===== src/rtl/tristate_bus_pkg.sv =====
// Shared types for the tristate bus arbiter: state encoding and helpers.
// Optional hold timeout is enabled by defining ARB_TIMEOUT_EN.
package tristate_bus_pkg;

    localparam int STATE_W = 2;

    typedef enum logic [STATE_W-1:0] {
        S_IDLE  = 2'd0,
        S_GRANT = 2'd1,
        S_TURN  = 2'd2
    } state_t;

    function automatic int wrap_add(int a, int b, int n);
        return (a + b) % n;
    endfunction

endpackage


===== src/rtl/tristate_bus_if.sv =====
// Request/grant bundle between the requesters and the bus arbiter.
// The master side is the arbiter; the slave side is the requester group.
interface tristate_bus_if #(
    parameter int N = 4
);
    localparam int IW = $clog2(N);

    logic [N-1:0]  req;
    logic [N-1:0]  grant;
    logic [IW-1:0] grant_id;
    logic          bus_oe;
    logic          preempt;

    modport master (
        input  req,
        output grant,
        output grant_id,
        output bus_oe,
        output preempt
    );

    modport slave (
        output req,
        input  grant,
        input  grant_id,
        input  bus_oe,
        input  preempt
    );

endinterface


===== src/rtl/tristate_bus_arbiter_pick.sv =====
// Rotating-priority encoder: first requester after last_id, wrapping mod N.
// Purely combinational; the arbiter registers its result.
import tristate_bus_pkg::*;

module rr_priority_pick #(
    parameter int N = 4
) (
    input  logic [N-1:0]         req,
    input  logic [$clog2(N)-1:0] last_id,
    output logic [$clog2(N)-1:0] winner_id,
    output logic                 any_req
);
    localparam int IW = $clog2(N);

    logic [IW-1:0] idx;

    // Scan from lowest to highest priority so the nearest hit wins.
    always_comb begin
        winner_id = last_id;
        any_req   = 1'b0;
        idx       = '0;
        for (int k = N; k >= 1; k--) begin
            idx = IW'(wrap_add(int'(last_id), k, N));
            if (req[idx]) begin
                winner_id = idx;
                any_req   = 1'b1;
            end
        end
    end

endmodule


===== src/rtl/tristate_bus_arbiter.sv =====
// Round-robin tristate bus arbiter with one dead cycle between owners.
// Define ARB_TIMEOUT_EN to force release after HOLD_MAX grant cycles.
import tristate_bus_pkg::*;

module tristate_bus_arbiter #(
    parameter int N        = 4,
    parameter int HOLD_MAX = 8
) (
    input logic            clk,
    input logic            reset,
    tristate_bus_if.master bus
);
    localparam int IW = $clog2(N);

    if (N < 2 || N > 16) begin : g_bad_n
        $error("N must be in 2..16");
    end
    if (HOLD_MAX < 1) begin : g_bad_hold
        $error("HOLD_MAX must be >= 1");
    end

    state_t        state;
    logic [N-1:0]  grant_q;
    logic [IW-1:0] gid_q;
    logic [IW-1:0] last_q;
    logic          oe_q;
    logic [IW-1:0] win;
    logic          any;
    logic          owner_req;
    logic          expire;

    rr_priority_pick #(.N(N)) u_pick (
        .req       (bus.req),
        .last_id   (last_q),
        .winner_id (win),
        .any_req   (any)
    );

    assign owner_req = bus.req[gid_q];

`ifdef ARB_TIMEOUT_EN
    localparam int HW = $clog2(HOLD_MAX + 1);

    logic [HW-1:0] hold_q;
    logic          pre_q;

    // Counter holds cycles already completed, so this is the last one.
    assign expire = (hold_q == HW'(HOLD_MAX - 1));

    always_ff @(posedge clk) begin
        if (reset) begin
            hold_q <= '0;
            pre_q  <= 1'b0;
        end else begin
            pre_q <= 1'b0;
            if (state == S_GRANT) begin
                hold_q <= hold_q + HW'(1);
                if (expire && owner_req) begin
                    pre_q <= 1'b1;
                end
            end else begin
                hold_q <= '0;
            end
        end
    end

    assign bus.preempt = pre_q;
`else
    assign expire      = 1'b0;
    assign bus.preempt = 1'b0;
`endif

    always_ff @(posedge clk) begin
        if (reset) begin
            state   <= S_IDLE;
            grant_q <= '0;
            gid_q   <= '0;
            last_q  <= IW'(N - 1);
            oe_q    <= 1'b0;
        end else begin
            unique case (state)
                S_IDLE, S_TURN: begin
                    if (any) begin
                        grant_q <= N'(1) << win;
                        gid_q   <= win;
                        last_q  <= win;
                        oe_q    <= 1'b1;
                        state   <= S_GRANT;
                    end else begin
                        state   <= S_IDLE;
                    end
                end
                S_GRANT: begin
                    if (!owner_req || expire) begin
                        grant_q <= '0;
                        oe_q    <= 1'b0;
                        state   <= S_TURN;
                    end
                end
                default: begin
                    grant_q <= '0;
                    oe_q    <= 1'b0;
                    state   <= S_IDLE;
                end
            endcase
        end
    end

    assign bus.grant    = grant_q;
    assign bus.grant_id = gid_q;
    assign bus.bus_oe   = oe_q;

endmodule


===== src/flat_wrapper.sv =====
// flat-port wrapper written by rule: the top's interface ports become plain ports
module tristate_bus_arbiter_flat 
#(
    parameter int N        = 4,
    parameter int HOLD_MAX = 8
)
  (clk, reset, bus_req, bus_grant, bus_grant_id, bus_bus_oe, bus_preempt);
  tristate_bus_if #(.N(N)) bus_i ();
  input logic clk;
  input logic reset;
  input wire logic [$bits(bus_i.req)-1:0] bus_req;
  output wire logic [$bits(bus_i.grant)-1:0] bus_grant;
  output wire logic [$bits(bus_i.grant_id)-1:0] bus_grant_id;
  output wire logic [$bits(bus_i.bus_oe)-1:0] bus_bus_oe;
  output wire logic [$bits(bus_i.preempt)-1:0] bus_preempt;
  assign bus_i.req = bus_req;
  assign bus_grant = bus_i.grant;
  assign bus_grant_id = bus_i.grant_id;
  assign bus_bus_oe = bus_i.bus_oe;
  assign bus_preempt = bus_i.preempt;
  tristate_bus_arbiter #(.N(N), .HOLD_MAX(HOLD_MAX)) u_core (.clk(clk), .reset(reset), .bus(bus_i));
endmodule

===== config.mk =====
export PLATFORM = ihp-sg13g2
export DESIGN_NAME = tristate_bus_arbiter_flat
export DESIGN_NICKNAME = d
export VERILOG_FILES = /design/src/rtl/tristate_bus_pkg.sv /design/src/rtl/tristate_bus_if.sv /design/src/rtl/tristate_bus_arbiter_pick.sv /design/src/rtl/tristate_bus_arbiter.sv /design/src/flat_wrapper.sv
export SDC_FILE = /design/constraint.sdc
export NUM_CORES = 1
export LEC_CHECK = 0
export BUFFER_PORTS_ARGS = -buffer_cell sg13g2_buf_4
export CAP_MARGIN = 20
export CELL_PAD_IN_SITES_DETAIL_PLACEMENT = 0
export CELL_PAD_IN_SITES_GLOBAL_PLACEMENT = 1
export CORE_AREA = 20 20 83 86
export DETAILED_ROUTE_END_ITERATION = 10
export DIE_AREA = 0 0 103 106
export PLACE_DENSITY_LB_ADDON = 0.08
export SETUP_SLACK_MARGIN = 0.2
export SLEW_MARGIN = 5
export SYNTH_ARGS = -nofsm -noshare
export SYNTH_HDL_FRONTEND = slang
export SYNTH_SLANG_ARGS = --single-unit

===== constraint.sdc =====
create_clock -name clk -period 3.5 [get_ports clk]
set_clock_uncertainty 0.15 [all_clocks]
set_input_delay 1.05 -clock clk [delete_from_list [all_inputs] [get_ports clk]]
set_output_delay 1.05 -clock clk [all_outputs]
set_load 0.02 [all_outputs]

===== ihp-sg13g2_excerpts/config.mk =====
# Some lines of ihp-sg13g2/config.mk
# The design's config.mk overrides what is set with ?=.
export DONT_USE_CELLS += \
sg13g2_lgcp_1 \
sg13g2_sighold \
sg13g2_slgcp_1 \
sg13g2_dfrbp_2
export IO_PLACER_V ?= Metal2
export IO_PLACER_H ?= Metal3
export CORE_MARGIN ?= 17.5
export PLACE_DENSITY ?= 0.65
export MIN_ROUTING_LAYER    ?= Metal2
export MAX_ROUTING_LAYER    ?= Metal5

===== ihp-sg13g2_excerpts/tech.lef =====
# Some lines of ihp-sg13g2/lef/sg13g2_tech.lef
LAYER Metal2
  TYPE ROUTING ;
  DIRECTION VERTICAL ;
  PITCH 0.48 ;
  WIDTH 0.20 ;
END Metal2
LAYER Metal3
  TYPE ROUTING ;
  DIRECTION HORIZONTAL ;
  PITCH 0.42 ;
  WIDTH 0.20 ;
END Metal3
LAYER Metal4
  TYPE ROUTING ;
  DIRECTION VERTICAL ;
  PITCH 0.48 ;
  WIDTH 0.20 ;
END Metal4
LAYER Metal5
  TYPE ROUTING ;
  DIRECTION HORIZONTAL ;
  PITCH 0.42 ;
  WIDTH 0.20 ;
END Metal5
# Some lines of ihp-sg13g2/lef/sg13g2_stdcell.lef
SITE CoreSite
  CLASS CORE ;
  SIZE 0.48 BY 3.78 ;
END CoreSite

===== ihp-sg13g2_excerpts/setRC.tcl =====
# Some lines of ihp-sg13g2/setRC.tcl
# Resistance in kohm and capacitance in pF, per um of wire. Final timing uses extracted values instead.
set_layer_rc -layer Metal2 -resistance 2.53519E-03 -capacitance 1.69121E-04
set_layer_rc -layer Metal3 -resistance 1.54329E-03 -capacitance 1.82832E-04
set_layer_rc -layer Metal4 -resistance 6.31424E-04 -capacitance 1.66454E-04
set_layer_rc -layer Metal5 -resistance 6.84051E-04 -capacitance 8.57431E-05
set_wire_rc -signal -resistance 2.07259E-03 -capacitance 1.73072E-04
set_wire_rc -clock -resistance 2.48603E-03 -capacitance 1.44812E-04

===== ihp-sg13g2_excerpts/cells.lib =====
/* Excerpt of the cell library that the flow read, with its values unchanged. Cells: for some kinds
   of gate, the type with the most total area after synthesis of run 1. It also covers part of the
   worst setup path after synthesis of run 1. Some of that path's arcs have their delay table, in
   full. Further tables are examples, with their first few index points only. Everything else is
   left out. */
/* ihp-sg13g2/lib/sg13g2_stdcell_typ_1p20V_25C.lib */
library (sg13g2_stdcell_typ_1p20V_25C) {
  delay_model : table_lookup;
  capacitive_load_unit (1,pf);
  leakage_power_unit : "1pW";
  time_unit : "1ns";
  voltage_unit : "1V";
  nom_temperature : 25;
  nom_voltage : 1.2;
  operating_conditions (sg13g2_stdcell_typ_1p20V_25C) {
    process : 1;
    temperature : 25;
    voltage : 1.2;
  }
  power_lut_template (POWER_7x7ds1) {
    variable_1 : input_transition_time;
    variable_2 : total_output_net_capacitance;
  }
  lu_table_template (TIMING_DELAY_7x7ds1) {
    variable_1 : input_net_transition;
    variable_2 : total_output_net_capacitance;
  }
  power_lut_template (passive_POWER_7x1ds1) {
    variable_1 : input_transition_time;
  }
  cell (sg13g2_dfrbpq_1) {
    area : 48.9888;
    cell_leakage_power : 510.516;
    pin (Q) {
      direction : "output";
      function : "IQ";
    }
    pin (CLK) {
      direction : "input";
      capacitance : 0.00276968;
      rise_capacitance : 0.00296935;
      fall_capacitance : 0.00253673;
      internal_power () {
        rise_power (passive_POWER_7x1ds1) {
          index_1 ("0.0186, 0.0966, 0.174");
          values ( \
            "0.0110468, 0.0106605, 0.0106869" \
          );
        }
      }
    }
    pin (D) {
      direction : "input";
      capacitance : 0.00141962;
      rise_capacitance : 0.00140953;
      fall_capacitance : 0.00142972;
    }
    pin (RESET_B) {
      direction : "input";
      capacitance : 0.00508666;
      rise_capacitance : 0.00509659;
      fall_capacitance : 0.00507838;
    }
    ff (IQ,IQN) {
      clear : "RESET_B'";
      clocked_on : "CLK";
      next_state : "D";
    }
  }
  cell (sg13g2_inv_2) {
    area : 7.2576;
    pin (Y) {
      direction : "output";
      function : "!(A)";
      timing () {
        related_pin : "A";
        timing_sense : negative_unate;
        timing_type : combinational;
        cell_fall (TIMING_DELAY_7x7ds1) {
          index_1 ("0.0186, 0.0966, 0.174, 0.3294, 0.6408, 1.263, 2.5074");
          index_2 ("0.001, 0.0468, 0.078, 0.1296, 0.216, 0.36, 0.6");
          values ( \
            "0.0173028, 0.0716669, 0.106156, 0.163123, 0.258475, 0.417396, 0.68226", \
            "0.0342181, 0.117249, 0.15504, 0.213225, 0.308645, 0.46743, 0.732307", \
            "0.0429622, 0.15119, 0.195612, 0.259395, 0.357625, 0.516723, 0.781222", \
            "0.0539328, 0.201876, 0.259013, 0.336465, 0.4471, 0.613105, 0.878538", \
            "0.0687964, 0.27678, 0.354385, 0.456963, 0.594909, 0.787725, 1.07158", \
            "0.0883517, 0.380479, 0.491683, 0.632519, 0.819937, 1.06572, 1.40555", \
            "0.113438, 0.515765, 0.676644, 0.88139, 1.14059, 1.48104, 1.92428" \
          );
        }
      }
    }
    pin (A) {
      direction : "input";
      capacitance : 0.00567488;
      rise_capacitance : 0.0057764;
      fall_capacitance : 0.00557335;
    }
  }
  cell (sg13g2_nand3_1) {
    area : 9.072;
    cell_leakage_power : 87.1848;
    pin (Y) {
      direction : "output";
      function : "!(A*B*C)";
    }
    pin (A) {
      direction : "input";
      capacitance : 0.00287977;
      rise_capacitance : 0.00291574;
      fall_capacitance : 0.0028438;
    }
    pin (B) {
      direction : "input";
      capacitance : 0.00300949;
      rise_capacitance : 0.00311491;
      fall_capacitance : 0.00290407;
    }
    pin (C) {
      direction : "input";
      capacitance : 0.00297917;
      rise_capacitance : 0.00310025;
      fall_capacitance : 0.00285809;
    }
  }
  cell (sg13g2_nor2_1) {
    area : 7.2576;
    cell_leakage_power : 82.9235;
    pin (Y) {
      direction : "output";
      function : "!(A+B)";
    }
    pin (A) {
      direction : "input";
      capacitance : 0.00304068;
      rise_capacitance : 0.00301218;
      fall_capacitance : 0.00306918;
    }
    pin (B) {
      direction : "input";
      capacitance : 0.00291906;
      rise_capacitance : 0.00299277;
      fall_capacitance : 0.00284534;
    }
  }
  cell (sg13g2_nor4_2) {
    area : 21.7728;
    pin (Y) {
      direction : "output";
      function : "!(A+B+C+D)";
      timing () {
        related_pin : "A";
        timing_sense : negative_unate;
        timing_type : combinational;
        cell_rise (TIMING_DELAY_7x7ds1) {
          index_1 ("0.0186, 0.0966, 0.174, 0.3294, 0.6408, 1.263, 2.5074");
          index_2 ("0.001, 0.0468, 0.078, 0.1296, 0.216, 0.36, 0.6");
          values ( \
            "0.111204, 0.386114, 0.570494, 0.875226, 1.38517, 2.23498, 3.65122", \
            "0.13666, 0.41212, 0.597162, 0.9026, 1.41326, 2.26325, 3.67965", \
            "0.153314, 0.431654, 0.616906, 0.92241, 1.43355, 2.28362, 3.69974", \
            "0.175937, 0.465974, 0.651832, 0.95763, 1.47227, 2.31937, 3.73643", \
            "0.202236, 0.523651, 0.715443, 1.02435, 1.53574, 2.3867, 3.80406", \
            "0.226634, 0.61119, 0.819002, 1.14323, 1.66535, 2.51877, 3.93516", \
            "0.251214, 0.738489, 0.981652, 1.3404, 1.89618, 2.77534, 4.20275" \
          );
        }
      }
    }
    pin (A) {
      direction : "input";
      capacitance : 0.00575888;
      rise_capacitance : 0.00569235;
      fall_capacitance : 0.0058254;
    }
    pin (B) {
      direction : "input";
      capacitance : 0.00571716;
      rise_capacitance : 0.00569981;
      fall_capacitance : 0.0057345;
    }
    pin (C) {
      direction : "input";
      capacitance : 0.00567206;
      rise_capacitance : 0.00570015;
      fall_capacitance : 0.00564397;
    }
    pin (D) {
      direction : "input";
      capacitance : 0.00553397;
      rise_capacitance : 0.00571868;
      fall_capacitance : 0.00534926;
    }
  }
  cell (sg13g2_o21ai_1) {
    area : 9.072;
    cell_leakage_power : 126.64;
    pin (Y) {
      direction : "output";
      function : "!((A1+A2)*B1)";
      timing () {
        related_pin : "A2";
        timing_sense : negative_unate;
        timing_type : combinational;
        cell_rise (TIMING_DELAY_7x7ds1) {
          index_1 ("0.0186, 0.0966, 0.174, 0.3294, 0.6408, 1.263, 2.5074");
          index_2 ("0.001, 0.0234, 0.039, 0.0648, 0.108, 0.18, 0.3");
          values ( \
            "0.0584838, 0.216364, 0.323736, 0.501108, 0.797254, 1.29094, 2.11355", \
            "0.0878974, 0.251992, 0.359716, 0.537206, 0.834034, 1.32767, 2.1505", \
            "0.108542, 0.286795, 0.394957, 0.572486, 0.869307, 1.3633, 2.186", \
            "0.138326, 0.351492, 0.466028, 0.646014, 0.942668, 1.43697, 2.25916", \
            "0.182284, 0.454787, 0.590403, 0.787454, 1.09313, 1.58775, 2.4096", \
            "0.246029, 0.602823, 0.773941, 1.01491, 1.36082, 1.8818, 2.7062", \
            "0.341258, 0.812032, 1.03885, 1.34698, 1.78162, 2.39048, 3.28783" \
          );
        }
      }
      internal_power () {
        related_pin : "B1";
        rise_power (POWER_7x7ds1) {
          index_1 ("0.0186, 0.0966, 0.174");
          index_2 ("0.001, 0.0234");
          values ( \
            "0.00172614, 0.00224959", \
            "0.00156982, 0.00200902", \
            "0.00172095, 0.00186158" \
          );
        }
      }
    }
    pin (A1) {
      direction : "input";
      capacitance : 0.00337155;
      rise_capacitance : 0.00346418;
      fall_capacitance : 0.00327892;
    }
    pin (A2) {
      direction : "input";
      capacitance : 0.0033406;
      rise_capacitance : 0.00352754;
      fall_capacitance : 0.00315366;
    }
    pin (B1) {
      direction : "input";
      capacitance : 0.00320963;
      rise_capacitance : 0.00329962;
      fall_capacitance : 0.00311964;
    }
  }
}

### Word level (Yosys, flattened, before mapping)

Cells that the tools add are included.

| word-level totals | value |
|---|---|
| logic and storage cells | 50 |
| register bits | 11 |
| output and inout bits | 8 |

| cells by class | value |
|---|---|
| add/subtract/negate cells | 4 |
| magnitude comparators | 5 |
| reductions and logical operators | 4 |
| muxes and demuxes | 27 |
| shift operators | 1 |
| equality and inequality tests | 4 |

Operator list:

| operator | count |
|---|---|
| less-than comparator 2 x 3 -> 1 bit (second input constant) | 5 |
| two-way mux 1 bit | 12 |
| binary-select mux 1 bit (select 2 bit) | 5 |
| two-way mux 2 bit | 5 |
| two-way mux 4 bit | 2 |
| one-hot mux 4 bit (2 select lines) | 1 |
| adder 2 x 1 -> 2 bit (second input constant) | 2 |
| adder 2 bit (second input constant) | 2 |
| one-hot mux 2 bit (2 select lines) | 1 |
| AND reduction 2 bit | 2 |
| << shifter 1 x 2 -> 4 bit (first input constant) | 1 |
| equality test 2 x 1 -> 1 bit (second input constant) | 1 |
| equality test 2 bit (second input constant) | 1 |
| zero test 2 bit | 1 |
| inequality test 2 x 1 -> 1 bit (second input constant) | 1 |
| inequality test 2 bit (second input constant) | 1 |
| one-hot mux 1 bit (2 select lines) | 1 |
| OR reduction 2 bit | 1 |

### Longest topological paths before layout

Gate-level depths: netlist of run 1.

| depth | value |
|---|---|
| word-level depth | 10 |
| mapped depth | 5 |

### Cells and area by module

From an unflattened synthesis of run 1, not the netlist that was laid out.

| unflattened totals | value |
|---|---|
| cells, all modules | 70 |
| area, all modules | 1,163.0 um2 |

Modules (own cells, without submodules):

| module | cells each | instances | area each (um2) |
|---|---|---|---|
| tristate_bus_arbiter | 56 | 1 | 1,008.8 |
| rr_priority_pick | 14 | 1 | 154.2 |

### Worst setup path after synthesis of run 1

OpenSTA, ideal clock, no wires.

| path | value |
|---|---|
| kind | input-to-reg |
| start | in bus_req[3] |
| end | reg u_core.grant_q[0] (netlist: u_core.bus.grant[0]) |
| required time | 3.228 ns |
| stages on the path | 5 |
| arrival | 1.657 ns |
| buffers on the path | 0 |
| setup slack | 1.571 ns |
| cells stage by stage | nor4_2 > inv_2 > o21ai_1 > or2_1 > o21ai_1 |

| on the way | value |
|---|---|
| cells in the longest elaborated chain, start to end | 9 |

Ends and longest elaborated chain:

| element | RTL line | source |
|---|---|---|
| from (decl) | flat_wrapper.sv:11 | `input wire logic [$bits(bus_i.req)-1:0] bus_req;` |
| binary-select mux 1 bit (select 2 bit) | tristate_bus_arbiter_pick.sv:24 | `if (req[idx]) begin` |
| two-way mux 1 bit (implied by the code) | tristate_bus_arbiter_pick.sv:24 |  |
| two-way mux 2 bit (4 in series) | tristate_bus_arbiter_pick.sv:24 |  |
| << shifter 1 x 2 -> 4 bit | tristate_bus_arbiter.sv:84 | `grant_q <= N'(1) << win;` |
| two-way mux 4 bit | tristate_bus_arbiter.sv:83 | `if (any) begin` |
| one-hot mux 4 bit (2 select lines) | tristate_bus_arbiter.sv:81 | `unique case (state)` |
| to (signal assigned) | tristate_bus_arbiter.sv:84 |  |
| to (decl) | tristate_bus_arbiter.sv:23 | `logic [N-1:0] grant_q;` |

Several ways; a longest one is shown, not always the timed one. The select of a mux whose other input is x is not followed.
A chain may end at the register's enable or synchronous reset.

### Worst setup path after layout of run 1

| path | value |
|---|---|
| start | in bus_req[3] |
| end | reg u_core.grant_q[2] (netlist: u_core.bus.grant[2]) |

The elaborated chain is that of the path after synthesis.

### The excerpt's cells in the synthesized netlist of run 1

Cells by type:

| library cell | count | area (um2) |
|---|---|---|
| dfrbpq_1 | 11 | 538.9 |
| o21ai_1 | 11 | 99.8 |
| nand3_1 | 6 | 54.4 |
| nor2_1 | 7 | 50.8 |
| nor4_2 | 1 | 21.8 |
| inv_2 | 1 | 7.3 |
| other types (13) | 25 | 246.8 |
| total | 62 | 1,019.7 |

### Slew, load and delay along the worst setup path after synthesis of run 1

OpenSTA, ideal clock, no wires.

| launch | value |
|---|---|
| kind | input-to-reg |
| input arrival | 1.0500 ns |

Arc by arc:

| library cell | pins | edge in and out | input slew (ns) | output load (pF) | cell delay (ns) |
|---|---|---|---|---|---|
| nor4_2 | A->Y | fall->rise | 0.0000 | 0.0088 | 0.1518 |
| inv_2 | A->Y | rise->fall | 0.1345 | 0.0060 | 0.0489 |
| o21ai_1 | A2->Y | fall->rise | 0.0342 | 0.0202 | 0.2010 |
| or2_1 | A->X | rise->rise | 0.2319 | 0.0069 | 0.1484 |
| o21ai_1 | A1->Y | rise->fall | 0.0451 | 0.0014 | 0.0573 |

| at the end point | value |
|---|---|
| arrival | 1.6574 ns |
| required time | 3.2279 ns |
| setup slack | 1.5705 ns |

==> results of run 1 <==
sequential cells by signal, indices dropped and copies added (netlist names):
register / flops
u_core.bus.grant: 4
u_core.bus.grant_id: 2
u_core.last_q: 2
u_core.state: 2
u_core.bus.bus_oe: 1
metal layers:
layer   wire (µm)  share of wire, %  global-route usage, %  vias to the layer above
Metal1          -                 -                      -                      261
Metal2        961                52                   6.67                      206
Metal3        876                47                   4.31                        6
Metal4          7              0.38                      0                        0
Metal5          0                 0                      0                        -
cells in the final DEF (no fill, tap or decap):
| cell | count |
|---|---|
| buf_4 | 12 |
| o21ai_1 | 11 |
| nor2b_1 | 2 |
| buf_2 | 3 |
| nand3b_1 | 2 |
| nor4_1 | 1 |
| nand2_1 | 5 |
| a21oi_1 | 4 |
| tiehi | 11 |
| nand2b_1 | 3 |
| tielo | 1 |
| or2_1 | 1 |
| a21o_1 | 1 |
| mux4_1 | 1 |
| inv_2 | 1 |
| inv_1 | 3 |
| nand3_1 | 6 |
| nor4_2 | 1 |
| dfrbpq_1 | 11 |
| nor2_1 | 7 |
kinds of logic (layout without fill, tap and decap cells):
logic type	Yosys count	count (layout)	share of synthesized area, %
compound gates	16	16	14.6
buf+inv	4	19	2.49
flops	11	11	52.8
mux	1	1	3.74
other cells	2	12	1.42
simple gates	28	28	24.9
synthesized netlist by cell type:
cell type / instances / share of area [%]
a21o_1: 1 / 1.2
a21oi_1: 4 / 3.6
buf_1: 1 / 0.71
dfrbpq_1: 11 / 53
inv_1: 2 / 1.1
inv_2: 1 / 0.71
mux4_1: 1 / 3.7
nand2_1: 5 / 3.6
nand2b_1: 3 / 2.7
nand3_1: 6 / 5.3
nand3b_1: 2 / 2.5
nor2_1: 7 / 5.0
nor2b_1: 2 / 1.8
nor4_1: 1 / 1.1
nor4_2: 1 / 2.1
o21ai_1: 11 / 9.8
or2_1: 1 / 0.89
tiehi: 1 / 0.71
tielo: 1 / 0.71
per-stage QoR:
stage               instance area (µm²)  total power, mW  cells  hold slack [ns]  setup WS [ns]
finish                             1290            0.281     87            0.132           1.53
global route                       1290            0.294     87            0.146           1.46
CTS                                1290            0.285     87            0.133           1.55
detailed placement                 1260            0.241     83            0.113           1.36
global placement                   1260            0.241     83            0.113           1.38
floorplan                          1090            0.220     72           0.0838           1.57
power by group:
| part | switching, mW | total (mW) | internal [mW] |
|---|---|---|---|
| Sequential | 0.00651 | 0.189 | 0.183 |
| Combinational | 0.0254 | 0.0475 | 0.0221 |
| Clock | 0.0261 | 0.0442 | 0.0180 |
| Total | 0.0580 | 0.281 | 0.223 |
critical path, cell delays in order:
cell and delay, ns:
buf_4 0.07, nor4_2 0.19, inv_2 0.06, o21ai_1 0.27, or2_1 0.17, o21ai_1 0.07
worst paths after layout:
kind,startpoint,to,slack [ns],cells past startpoint
max,bus_req[3],u_core.bus.grant[2],1.53,6
min,u_core.state[1],u_core.state[1],0.13,1
min reg2reg,u_core.state[1],u_core.state[1],0.13,1
max reg2reg,u_core.bus.grant_id[0],u_core.bus.grant[2],2.24,5
final cells by class:
cell class              count  area (µm²)  share of cell area (%)
inverters                   3        18.1                    1.40
multi-input cells          45         441                    34.1
tie cells                  12        87.1                    6.74
clock inverters             1        5.44                   0.421
repair buffers             12         174                    13.5
flip-flops and latches     11         539                    41.7
clock buffers               3        27.2                    2.11
==> impl_metrics.xml, run 1 <==
<?xml version="1.0" encoding="UTF-8"?>
<metrics>
  <group name="cells_and_area">
    <metric name="nNetsFinal" unit="">94</metric>
    <metric name="nFillCells" unit="">255</metric>
    <metric name="post_route_cells_drive_above_1_share" unit="%">19.5</metric>
    <metric name="post-route-util" unit="%">34.2</metric>
    <metric name="area_growth" unit="%">26.7</metric>
    <metric name="antennaDiodeCount" unit="">0</metric>
  </group>
  <group name="drt">
    <metric name="first_pass_iters" unit="">4</metric>
    <metric name="drt_iter0_drc" unit="">34</metric>
    <metric name="remaining_drc_errors" unit="">0</metric>
    <metric name="wl" unit="µm">1850</metric>
    <metric name="drtAntennaViolNets" unit="">0</metric>
    <metric name="wl_per_cell" unit="µm">21.2</metric>
    <metric name="drt-vias-per-instance" unit="">5.44</metric>
    <metric name="via_count" unit="">473</metric>
  </group>
  <group name="floorplan">
    <metric name="initial_utilization" unit="%">27.0</metric>
    <metric name="tap-cell-count" unit="">0</metric>
    <metric name="core_area" unit="mm²">0.00377</metric>
    <metric name="floorplan.die_area" unit="mm²">0.0109</metric>
    <metric name="fp.dieW" unit="µm">103</metric>
    <metric name="design.portCount" unit="">14</metric>
    <metric name="floorplan.rows" unit="">16</metric>
    <metric name="die_y" unit="µm">106</metric>
  </group>
  <group name="placement">
    <metric name="numPortBuffers" unit="">12</metric>
    <metric name="place.detailed.hpwl" unit="µm">1540</metric>
    <metric name="gpl.final_weighted_congestion" unit="">0.500</metric>
  </group>
  <group name="cts">
    <metric name="inserted_clock_buffers" unit="">3</metric>
    <metric name="cts_htree_levels" unit="">1</metric>
    <metric name="cts.path.max_buffers" unit="">2</metric>
    <metric name="cts_tree" unit="">done</metric>
    <metric name="cts.sink_count" unit="">11</metric>
    <metric name="worstSkewPairLatency" unit="ns">0.17</metric>
    <metric name="postCtsHoldBufs" unit="">0</metric>
    <metric name="path_clk_slew" unit="ns">0.07</metric>
    <metric name="post-cts-setup-buffers" unit="">0</metric>
    <metric name="post_cts_resize_count" unit="">0</metric>
    <metric name="cts_root_buffer" unit="">buf_2</metric>
  </group>
  <group name="global_routing">
    <metric name="grt_first_pass_wirelength" unit="µm">3070</metric>
    <metric name="grt_pass1_vias" unit="">503</metric>
    <metric name="globalRouteOverflowTotal" unit="">0</metric>
    <metric name="groute.usage.overall" unit="%">2.66</metric>
    <metric name="grt_antenna_before_repair" unit="">0</metric>
    <metric name="grt_start_max_net_pins" unit="">9</metric>
  </group>
  <group name="yosys">
    <metric name="yosys_warnings" unit="">1</metric>
    <metric name="ys_seq_elements" unit="">11</metric>
    <metric name="synth_area_per_cell" unit="µm²">16.4</metric>
    <metric name="seq_area_frac_synth" unit="%">52.8</metric>
    <metric name="postSynthCellCount" unit="">62</metric>
    <metric name="netlist_area" unit="mm²">0.00102</metric>
    <metric name="yosys.cell_types.count" unit="">19</metric>
  </group>
  <group name="sta">
    <metric name="timing.final.crit_share" unit="%">56.3</metric>
    <metric name="worst_slew_margin_rel" unit="%">87.6</metric>
    <metric name="totalNegativeSetupSlack" unit="ns">0</metric>
    <metric name="worst_pin_slew" unit="ns">0.312</metric>
    <metric name="report.final.hold_viol_count" unit="">0</metric>
    <metric name="fanout_violations" unit="">0</metric>
    <metric name="time_the_worst_path_needs_with_i_o_delays_and_setup" unit="ns">1.97</metric>
    <metric name="rsz0062_at_grt" unit="">no</metric>
    <metric name="slew_violations" unit="">0</metric>
    <metric name="timing.fmax" unit="MHz">507</metric>
    <metric name="finalSetupViolations" unit="">0</metric>
  </group>
  <group name="worst_setup_path">
    <metric name="crit_arrival" unit="ns">1.88</metric>
    <metric name="setup.worst_path.start_class" unit="">primary input</metric>
    <metric name="timing.critical_path.fanout_max" unit="">7</metric>
    <metric name="crit_type" unit="">primary input to flop</metric>
    <metric name="crit_path_end_kind" unit="">flop</metric>
    <metric name="required" unit="ns">3.41</metric>
  </group>
  <group name="status">
    <metric name="status" unit="">finished, final reports clean</metric>
  </group>
  <group name="flow_run">
    <metric name="drv.max_cap_violation_count" unit="">0</metric>
  </group>
  <group name="power">
    <metric name="peakVddDrop" unit="µV">561</metric>
    <metric name="cellPowerDensity" unit="mW/mm²">218</metric>
    <metric name="p_leak" unit="nW">159</metric>
  </group>
  <group name="hold_path">
    <metric name="hp-class" unit="">flop to flop</metric>
  </group>
</metrics>
(Power assumes the default switching activity.)
==> run 2, diff against run 1 <==
- clock period: 3.5 -> 2 ns (I/O delays scaled with it)
==> run 2 against run 1 <==
  * Global-route usage fell by 0.077 points
  * Count of clock-buffer cells in the layout did not move
  * Register-to-register slack got worse by 1.5 ns
  * Wire length rose by 0.92%
  * First-iteration DRC count fell by 44%
  * Clock power rose by 75%
  * Setup slack got worse by 1.0 ns
  * Total power rose by 75%
==> impl_metrics.xml, run 2 (synthesis results as in run 1) <==
<?xml version="1.0" encoding="UTF-8"?>
<metrics>
  <group name="drt">
    <metric name="route.layer.metal2.wl" unit="µm">1030</metric>
    <metric name="drt-vias-per-instance" unit="">5.08</metric>
    <metric name="wl_metal4" unit="µm">0</metric>
    <metric name="first_pass_iters" unit="">2</metric>
    <metric name="drtAntennaViolNets" unit="">0</metric>
    <metric name="wl_per_cell" unit="µm">21.4</metric>
    <metric name="via_count" unit="">442</metric>
    <metric name="dr.max_layer_used" unit="">Metal3</metric>
    <metric name="total_length_of_routed_metal3_wires" unit="µm">835</metric>
    <metric name="wl" unit="µm">1860</metric>
    <metric name="drt_iter0_drc" unit="">19</metric>
    <metric name="remaining_drc_errors" unit="">0</metric>
  </group>
  <group name="cts">
    <metric name="cts_htree_levels" unit="">1</metric>
    <metric name="path_clk_slew" unit="ns">0.07</metric>
    <metric name="cts.sink_count" unit="">11</metric>
    <metric name="post-cts-setup-buffers" unit="">0</metric>
    <metric name="worstSkewPairLatency" unit="ns">0.16</metric>
    <metric name="postCtsHoldBufs" unit="">0</metric>
    <metric name="cts_root_buffer" unit="">buf_2</metric>
    <metric name="post_cts_resize_count" unit="">0</metric>
    <metric name="inserted_clock_buffers" unit="">3</metric>
    <metric name="cts.path.max_buffers" unit="">2</metric>
    <metric name="cts_tree" unit="">done</metric>
  </group>
  <group name="cells_and_area">
    <metric name="post_route_cells_drive_above_1_share" unit="%">19.5</metric>
    <metric name="antennaDiodeCount" unit="">0</metric>
    <metric name="final_cell_mix" unit="">buf_4 (12), o21ai_1 (11), dfrbpq_1 (11), tiehi (11), nor2_1 (7)</metric>
    <metric name="largest_register_ff_count" unit="">4</metric>
    <metric name="area_growth" unit="%">26.7</metric>
    <metric name="mostFrequentLayoutCell" unit="">buf_4</metric>
    <metric name="nNetsFinal" unit="">94</metric>
  </group>
  <group name="power">
    <metric name="clkPwrFrac" unit="%">15.7</metric>
    <metric name="total_power" unit="µW">491</metric>
    <metric name="cellPowerDensity" unit="mW/mm²">380</metric>
    <metric name="p_int" unit="µW">390</metric>
    <metric name="p_leak" unit="nW">158</metric>
    <metric name="swShare" unit="%">20.6</metric>
    <metric name="pwr-share-seq" unit="%">67.4</metric>
    <metric name="proportion_of_power_drawn_by_combinational_gates" unit="%">16.9</metric>
    <metric name="net_switching_power_of_the_design" unit="µW">101</metric>
    <metric name="peakVddDrop" unit="µV">1810</metric>
  </group>
  <group name="worst_setup_path">
    <metric name="crit_type" unit="">primary input to flop</metric>
    <metric name="crit_arrival" unit="ns">1.41</metric>
    <metric name="setup.worst_path.start_class" unit="">primary input</metric>
    <metric name="crit_path_end_kind" unit="">flop</metric>
    <metric name="required" unit="ns">1.91</metric>
    <metric name="timing.critical_path.fanout_max" unit="">7</metric>
  </group>
  <group name="global_routing">
    <metric name="grt_start_max_net_pins" unit="">9</metric>
    <metric name="globalRouteOverflowTotal" unit="">0</metric>
    <metric name="grt_antenna_before_repair" unit="">0</metric>
    <metric name="grt_pass1_vias" unit="">496</metric>
    <metric name="groute.usage.overall" unit="%">2.58</metric>
    <metric name="grt_first_pass_wirelength" unit="µm">2970</metric>
  </group>
  <group name="placement">
    <metric name="place.detailed.hpwl" unit="µm">1560</metric>
    <metric name="numPortBuffers" unit="">12</metric>
    <metric name="gpl.final_weighted_congestion" unit="">0.500</metric>
  </group>
  <group name="floorplan">
    <metric name="tap-cell-count" unit="">0</metric>
    <metric name="fp.dieW" unit="µm">103</metric>
    <metric name="initial_utilization" unit="%">27.0</metric>
    <metric name="die_y" unit="µm">106</metric>
    <metric name="design.portCount" unit="">14</metric>
    <metric name="floorplan.rows" unit="">16</metric>
    <metric name="core_area" unit="mm²">0.00377</metric>
    <metric name="floorplan.die_area" unit="mm²">0.0109</metric>
  </group>
  <group name="sta">
    <metric name="worst_pin_slew" unit="ns">0.302</metric>
    <metric name="fanout_violations" unit="">0</metric>
    <metric name="report.final.hold_viol_count" unit="">0</metric>
    <metric name="totalNegativeSetupSlack" unit="ns">0</metric>
    <metric name="finalSetupViolations" unit="">0</metric>
    <metric name="time_the_worst_path_needs_with_i_o_delays_and_setup" unit="ns">1.50</metric>
    <metric name="rsz0062_at_grt" unit="">no</metric>
    <metric name="timing.fmax" unit="MHz">666</metric>
    <metric name="slew_violations" unit="">0</metric>
    <metric name="timing.final.crit_share" unit="%">75.1</metric>
    <metric name="worst_slew_margin_rel" unit="%">88.0</metric>
  </group>
  <group name="status">
    <metric name="status" unit="">finished, final reports clean</metric>
  </group>
  <group name="flow_run">
    <metric name="drv.max_cap_violation_count" unit="">0</metric>
  </group>
  <group name="hold_path">
    <metric name="hp-class" unit="">flop to flop</metric>
  </group>
</metrics>
## run 2: cell counts in the layout (fill, tap and decap cells not counted)
No cell type changed its count.
## run 2: layer usage
| layer | GRT usage (%) | up-vias |
|---|---|---|
| Metal3 | 4.11 | 0 |
| Metal5 | 0 | - |
| Metal2 | 6.57 | 181 |
| Metal4 | 0 | 0 |
| Metal1 | - | 261 |
## run 2: area by class of cell
cell class                      count  area [µm²]
Inverter                            3        18.1
Multi-Input combinational cell     45         441
Clock inverter                      1        5.44
Clock buffer                        3        27.2
Timing Repair Buffer               12         174
Tie cell                           12        87.1
Sequential cell                    11         539
Fill cell                         260        2480
## run 2: worst paths after layout
kind | from | endpoint | slack, ns | cells after the start
setup / recovery | bus_req[3] | u_core.bus.grant[2] | 0.50 | 6
hold / removal | u_core.state[1] | u_core.state[1] | 0.13 | 1
setup reg to reg | u_core.bus.grant_id[0] | u_core.bus.grant[2] | 0.75 | 5
hold reg to reg | u_core.state[1] | u_core.state[1] | 0.13 | 1
## run 2: stage by stage
step	worst slack (ns)	std cells	area, µm²	utilization [%]	hold slack [ns]
2_1_floorplan	0.521	72	1090	-	0.0838
3_3_place_gp	0.326	83	1260	33.4	0.113
3_5_place_dp	0.299	83	1260	33.4	0.115
4_1_cts	0.488	87	1290	34.2	0.135
5_1_grt	0.419	87	1290	34.2	0.147
6_report	0.499	87	1290	34.2	0.133
## run 2: critical path, stage by stage
cell and delay [ns]:
buf_4 0.07, nor4_2 0.19, inv_2 0.06, o21ai_1 0.26, or2_1 0.17, o21ai_1 0.06
## run 2: power by group through the flow
stage / logic, mW / clock network, mW / registers (mW)
after floorplan: 0.0432 / 0 / 0.341
after global placement: 0.0850 / 0 / 0.338
after detailed placement: 0.0842 / 0 / 0.337
after CTS: 0.0845 / 0.0824 / 0.332
after global routing: 0.0927 / 0.0889 / 0.333
final: 0.0829 / 0.0772 / 0.331
